## src/rtl/bn_act_pkg.sv

```systemverilog
// Shared constants and saturation helper for the streaming batch-norm/activation stage.
package bn_act_pkg;

  localparam int ACT_LINEAR = 0;
  localparam int ACT_RELU   = 1;

  localparam int ROUND_FLOOR   = 0;
  localparam int ROUND_HALF_UP = 1;

  // Clamp a signed value into the range of a signed field of the given width.
  function automatic logic signed [63:0] sat_signed(input logic signed [63:0] value, input int width);
    logic signed [63:0] hi;
    logic signed [63:0] lo;
    hi = (64'sd1 <<< (width - 1)) - 64'sd1;
    lo = -hi - 64'sd1;
    if (value > hi) begin
      return hi;
    end else if (value < lo) begin
      return lo;
    end else begin
      return value;
    end
  endfunction

endpackage

```

## src/rtl/bn_act_lane.sv

```systemverilog
// One lane of the BN/activation datapath: multiply, bias + rounding, then shift/activate.
module bn_act_lane
  import bn_act_pkg::*;
#(
  parameter int BW_IN   = 12,
  parameter int BW_A    = 12,
  parameter int BW_B    = 16,
  parameter int BW_OUT  = 12,
  parameter int R_SHIFT = 6,
  parameter int ROUND   = ROUND_HALF_UP,
  parameter int ACT     = ACT_RELU,
  parameter int MAXVAL  = -1
) (
  input  logic                     clk,
  input  logic                     rst,
  input  logic                     i_en,
  input  logic signed [BW_IN-1:0]  i_x,
  input  logic signed [BW_A-1:0]   i_a,
  input  logic signed [BW_B-1:0]   i_b,
  output logic signed [BW_OUT-1:0] o_y
);

  localparam int PW = BW_IN + BW_A;
  localparam int SW = PW + 1;
  localparam logic signed [SW-1:0] RND_C =
    (ROUND != 0) ? SW'(64'sd1 <<< (R_SHIFT - 1)) : SW'(64'sd0);
  localparam logic signed [63:0] CLIP_C =
    (MAXVAL > 0) ? 64'(MAXVAL) : (64'sd1 <<< (BW_OUT - 1)) - 64'sd1;

  logic signed [PW-1:0]   r_prod;
  logic signed [BW_B-1:0] r_b2;
  logic signed [SW-1:0]   r_sum;
  logic signed [SW-1:0]   w_sh;
  logic signed [63:0]     w_act;

  assign w_sh = r_sum >>> R_SHIFT;

  // Activation on the shifted sum: ReLU with clip, or plain signed saturation.
  always_comb begin
    w_act = 64'sd0;
    if (ACT == ACT_RELU) begin
      if (64'(w_sh) < 64'sd0) begin
        w_act = 64'sd0;
      end else if (64'(w_sh) > CLIP_C) begin
        w_act = CLIP_C;
      end else begin
        w_act = 64'(w_sh);
      end
    end else begin
      w_act = sat_signed(64'(w_sh), BW_OUT);
    end
  end

  // S2 product, S3 biased/rounded sum, S4 output register; all frozen while stalled.
  always_ff @(posedge clk) begin
    if (rst) begin
      r_prod <= '0;
      r_b2   <= '0;
      r_sum  <= '0;
      o_y    <= '0;
    end else if (i_en) begin
      r_prod <= PW'(i_a) * PW'(i_x);
      r_b2   <= i_b;
      r_sum  <= SW'(r_prod) + SW'(r_b2) + RND_C;
      o_y    <= w_act[BW_OUT-1:0];
    end
  end

endmodule

```

## src/rtl/bn_act_stream.sv

```systemverilog
// Streaming batch-norm + activation: NO_CH channels over PAR lanes per beat, valid/ready,
// per-channel scale/bias register file and a sticky vector-framing error flag.
module bn_act_stream
  import bn_act_pkg::*;
#(
  parameter int NO_CH   = 16,
  parameter int PAR     = 4,
  parameter int BW_IN   = 12,
  parameter int BW_A    = 12,
  parameter int BW_B    = 16,
  parameter int BW_OUT  = 12,
  parameter int R_SHIFT = 6,
  parameter int ROUND   = ROUND_HALF_UP,
  parameter int ACT     = ACT_RELU,
  parameter int MAXVAL  = -1
) (
  input  logic                       clk,
  input  logic                       rst,
  input  logic                       i_in_vld,
  output logic                       o_in_rdy,
  input  logic                       i_in_last,
  input  logic [PAR*BW_IN-1:0]       i_in_data,
  output logic                       o_out_vld,
  input  logic                       i_out_rdy,
  output logic                       o_out_last,
  output logic [PAR*BW_OUT-1:0]      o_out_data,
  input  logic                       i_cfg_we,
  input  logic [$clog2(NO_CH)-1:0]   i_cfg_addr,
  input  logic signed [BW_A-1:0]     i_cfg_a,
  input  logic signed [BW_B-1:0]     i_cfg_b,
  output logic                       o_err_sync
);

  localparam int NO_GRP = NO_CH / PAR;
  localparam int GRP_W  = (NO_GRP > 1) ? $clog2(NO_GRP) : 1;
  localparam int AW     = $clog2(NO_CH);
  localparam logic [GRP_W-1:0] GRP_LAST = GRP_W'(NO_GRP - 1);

  logic signed [BW_A-1:0] r_a [NO_CH];
  logic signed [BW_B-1:0] r_b [NO_CH];
  logic [GRP_W-1:0]       r_grp;
  logic                   r_err;
  logic [3:0]             r_vld;
  logic [3:0]             r_last;
  logic                   w_en;
  logic                   w_acc;

  assign w_en       = ~r_vld[3] | i_out_rdy;
  assign w_acc      = i_in_vld & w_en;
  assign o_in_rdy   = w_en;
  assign o_out_vld  = r_vld[3];
  assign o_out_last = r_last[3];
  assign o_err_sync = r_err;

  // Coefficient register file; a read in the same cycle as a write sees the old entry.
  always_ff @(posedge clk) begin
    if (rst) begin
      for (int c = 0; c < NO_CH; c++) begin
        r_a[c] <= '0;
        r_b[c] <= '0;
      end
    end else if (i_cfg_we && (int'(i_cfg_addr) < NO_CH)) begin
      r_a[i_cfg_addr] <= i_cfg_a;
      r_b[i_cfg_addr] <= i_cfg_b;
    end
  end

  // Group counter, framing check and the valid/last shift register.
  always_ff @(posedge clk) begin
    if (rst) begin
      r_grp  <= '0;
      r_err  <= 1'b0;
      r_vld  <= 4'b0000;
      r_last <= 4'b0000;
    end else begin
      if (w_acc) begin
        if (i_in_last || (r_grp == GRP_LAST)) begin
          r_grp <= '0;
        end else begin
          r_grp <= r_grp + GRP_W'(1);
        end
        if (i_in_last != (r_grp == GRP_LAST)) begin
          r_err <= 1'b1;
        end
      end
      if (w_en) begin
        r_vld  <= {r_vld[2:0], w_acc};
        r_last <= {r_last[2:0], w_acc & i_in_last};
      end
    end
  end

  for (genvar j = 0; j < PAR; j++) begin : g_lane
    logic [AW-1:0]           w_ch;
    logic signed [BW_IN-1:0] r_x1;
    logic signed [BW_A-1:0]  r_a1;
    logic signed [BW_B-1:0]  r_b1;
    logic signed [BW_OUT-1:0] w_y;

    assign w_ch = AW'(int'(r_grp) * PAR + j);

    // S1: capture the lane sample together with its channel's coefficients.
    always_ff @(posedge clk) begin
      if (rst) begin
        r_x1 <= '0;
        r_a1 <= '0;
        r_b1 <= '0;
      end else if (w_en) begin
        r_x1 <= i_in_data[j*BW_IN +: BW_IN];
        r_a1 <= r_a[w_ch];
        r_b1 <= r_b[w_ch];
      end
    end

    bn_act_lane #(
      .BW_IN  (BW_IN),
      .BW_A   (BW_A),
      .BW_B   (BW_B),
      .BW_OUT (BW_OUT),
      .R_SHIFT(R_SHIFT),
      .ROUND  (ROUND),
      .ACT    (ACT),
      .MAXVAL (MAXVAL)
    ) u_lane (
      .clk (clk),
      .rst (rst),
      .i_en(w_en),
      .i_x (r_x1),
      .i_a (r_a1),
      .i_b (r_b1),
      .o_y (w_y)
    );

    assign o_out_data[j*BW_OUT +: BW_OUT] = w_y;
  end

endmodule
```

## config.mk

```make
export PLATFORM = ihp-sg13g2
export DESIGN_NAME = bn_act_stream
export DESIGN_NICKNAME = d
export VERILOG_FILES = /design/src/rtl/bn_act_pkg.sv /design/src/rtl/bn_act_lane.sv /design/src/rtl/bn_act_stream.sv
export SDC_FILE = /design/constraint.sdc
export NUM_CORES = 2
export LEC_CHECK = 0
export BUFFER_PORTS_ARGS = -buffer_cell sg13g2_buf_2
export CAP_MARGIN = 20
export CORE_ASPECT_RATIO = 1.5
export CORE_MARGIN = 20
export CORE_UTILIZATION = 65
export DETAILED_ROUTE_END_ITERATION = 10
export MAX_ROUTING_LAYER = Metal4
export PLACE_DENSITY = 0.81
export SLEW_MARGIN = 20
export SYNTH_ARGS = -nofsm -noshare
export SYNTH_HDL_FRONTEND = slang
export SYNTH_SLANG_ARGS = --single-unit
```

## constraint.sdc

```tcl
create_clock -name clk -period 4.9 [get_ports clk]
set_clock_uncertainty 0.05 [all_clocks]
set_input_delay 0.735 -clock clk [delete_from_list [all_inputs] [get_ports clk]]
set_output_delay 0.735 -clock clk [all_outputs]
set_load 0.02 [all_outputs]
```

==> metrics.yaml <==
sta:
  fin_crit_ns: 4.480
  setup_viol: 0
  drv_slew: 0
  fin_crit_sh_pct: 91.42
  finalHoldViolCount: 0
  maxSlewHeadroom_pct: 64.10
  fanout_violations: 1
  rsz0062_at_grt: "false"
  tightest_slew_ns: 0.9002
  fin_setup_tns_ns: 0
  max_freq_mhz: 223.2
clock_network:
  cts_tree: "done"
  cts.clk_slew.worst_paths_ns: 0.03
  h-tree-depth: 5
  cts_root_buffer: "buf_16"
  numCtsBuffers: 162
  cts.sinks: 899
  worstSkewPairLatency_ns: 0.42
  cts_hold_buf: 0
  cts.path.max_buffers: 4
synthesis:
  synthTopCellsByCount: "nand2_1, o21ai_1, xnor2_1"
  ys_ff_latch: 899
  yosysTopAreaCell: "dfrbpq_1"
  ys_seq_area_share_pct: 33.14
  synth_top_area_share_pct: 33.14
  syn_area_sq_um: 132900
  synth_area_leaders: "dfrbpq_1, nand2_1, xnor2_1"
  yosys_warnings: 1
  synth-main-ff-cell: "dfrbpq_1"
  ys_types: 43
  avgSynthCellArea_sq_um: 13.26
  yosysMostFrequentCell: "nand2_1"
  synthCells: 10024
drt:
  num_vias: 67101
  viasPerCell: 6.161
  first_pass_iters: 5
  drtIter0Drc: 4676
  drc: 0
  ant_nets: 0
  drt_wl_total_mm: 263.2
  dr_wl_metal3_mm: 96.53
  wl_metal4_mm: 20.24
  drt-metal2-wl_mm: 146.4
  avgRoutedWirePerCell_microns: 24.17
placement:
  dp_cells: 10711
  routabilityCongestion: 0.6243
  portBuffers: 133
  dp_hpwl_mm: 209.5
floorplan:
  die_height_microns: 593.8
  ios: 138
  rows: 145
  die_w_microns: 409.2
  start_util_pct: 65.78
  core_sq_um: 202100
  num_tap_cells: 0
  dieArea_sq_um: 243000
global_routing:
  grt_pass1_vias: 62682
  grt_pass1_wl_mm: 414.5
  grt_usage_pct: 18.84
  grt_antenna_before_repair: 0
  grt_max_degree: 17
  overflow: 0
setup_path:
  reg2reg_slack_ns: 0.42
  r2r_start: "g_lane[1].r_a1[0]$_SDFFE_PP0P_"
  reg2reg_to: "g_lane[1].u_lane.r_prod[23]$_SDFFE_PP0P_"
  worstPathArrival_ns: 4.72
  cpMostUsedCell: "o21ai_1"
  cp_max_fo: 8
  cp_slowest_cell: "xor2_1"
  end_kind: "flip-flop"
  critPathLaunchType: "flip-flop"
  critPathKind: "reg -> reg"
  r2r_cells: 28
  cp.required_ns: 5.14
  cp_slowest_stage_delay_ns: 0.24
power_and_ir_drop:
  vdd_drop_max_v: 0.006165
  powerDensity_nw_per_um2: 134.3
  total_leakage_power_uw: 4.417
outcome:
  outcome: "finished, violations left"
  violations: "max-fanout violations"
worst_hold_path:
  hold_depth: 2
  min_from: "r_b[15][1]$_SDFFCE_PN0P_"
  hp-class: "reg -> reg"
  whs_endpoint: "r_b[15][1]$_SDFFCE_PN0P_"
finish:
  nNetsFinal: 10963
  stdcell_count: 10891
  final_layout_size_suffix_gt1_share_pct: 3.480
  finish.utilization_pct: 71.12
  antenna_cells: 0
  syn_to_final_growth_pct: 8.113
run:
  drv_cap: 0
==> worst max path at each step <==
stage                                                to  cells past startpoint                      startpoint  slack (ns)
3_3_place_gp   g_lane[3].u_lane.r_prod[22]$_SDFFE_PP0P_                     28  g_lane[3].r_a1[4]$_SDFFE_PP0P_        0.50
5_1_grt        g_lane[1].u_lane.r_prod[23]$_SDFFE_PP0P_                     29  g_lane[1].r_a1[2]$_SDFFE_PP0P_        0.02
3_5_place_dp   g_lane[3].u_lane.r_prod[22]$_SDFFE_PP0P_                     28  g_lane[3].r_a1[3]$_SDFFE_PP0P_        0.42
2_1_floorplan  g_lane[3].u_lane.r_prod[22]$_SDFFE_PP0P_                     36  g_lane[3].r_x1[1]$_SDFFE_PP0P_        1.14
4_1_cts        g_lane[1].u_lane.r_prod[23]$_SDFFE_PP0P_                     29  g_lane[1].r_a1[1]$_SDFFE_PP0P_        0.41
6_report       g_lane[1].u_lane.r_prod[23]$_SDFFE_PP0P_                     28  g_lane[1].r_a1[0]$_SDFFE_PP0P_        0.42
==> flip-flops by register name (all words and copies together), names as in the netlist <==
signal / cells
g_lane.r_b1: 64
r_vld: 4
g_lane.u_lane.r_sum: 76
g_lane.r_a1: 48
g_lane.r_x1: 48
r_grp: 2
r_b: 256
o_err_sync: 1
g_lane.u_lane.r_b2: 64
g_lane.u_lane.o_y: 44
g_lane.u_lane.r_prod: 96
r_last: 4
r_a: 192
==> stage by stage <==
stage | setup WS, ns | hold WS [ns] | total power, uW | instance area, sq um
3_5_place_dp | 0.4240 | 0.2316 | 11570 | 135600
2_1_floorplan | 1.140 | 0.2164 | 11300 | 139400
5_1_grt | 0.01670 | 0.2492 | 19720 | 143700
3_3_place_gp | 0.5014 | 0.2305 | 11540 | 135600
6_report | 0.4204 | 0.2402 | 19290 | 143700
4_1_cts | 0.4107 | 0.2314 | 19280 | 143700
==> power breakdown <==
part	switching (uW)	internal [uW]
Sequential	104	10200
Clock	2480	5280
Combinational	795	464
==> cells by family (layout without fill, tap and decap cells) <==
family / Yosys count / in the layout / synth area share [%]
AO/OA/AOI/OAI: 2061 / 2061 / 14.79
multiplexers: 131 / 131 / 3.470
other: 2 / 903 / 0.01092
flip-flops: 899 / 899 / 33.14
buffers and inverters: 1359 / 1325 / 9.077
AND/OR/NAND/NOR: 4310 / 4310 / 25.73
XOR/XNOR: 1262 / 1262 / 13.78
==> critical path, delay by kind of cell (launching register included) <==
family / cells / cell delay, ns
XOR/XNOR: 7 / 1.21
buffers and inverters: 4 / 0.57
flip-flops: 1 / 0.21
AO/OA/AOI/OAI: 17 / 2.28
==> layout by cell type, fill, tap and decap left out, types with 204 or more instances in the layout <==
| master | count |
|---|---|
| nor2_1 | 641 |
| and2_1 | 204 |
| nand2_1 | 2426 |
| o21ai_1 | 1043 |
| or2_1 | 204 |
| xnor2_1 | 991 |
| xor2_1 | 271 |
| buf_1 | 811 |
| tiehi | 899 |
| dfrbpq_1 | 899 |
| a21oi_1 | 720 |
==> final cells by class <==
| cell class | instances | area, sq um |
|---|---|---|
| fill | 9574 | 58360 |
| tie | 903 | 6554 |
| multi-input combinational | 7764 | 76800 |
| clock buffer | 178 | 8074 |
| sequential | 899 | 44040 |
| timing repair buffer | 950 | 7147 |
| inverter | 197 | 1076 |
==> per-layer routing <==
layer	part of all wire [%]	vias to the layer above	GRT usage, %
Metal5	0	-	-
Metal4	7.7	0	0.8229
Metal3	37	2895	18.02
Metal2	56	30107	37.85
Metal1	-	34099	-
==> repair_timing <==
action,in CTS,in global routing
resized for setup,0,1
setup buffers,0,2
endpoints found under the setup margin,0,1
Power figures use the tool's default switching activity.
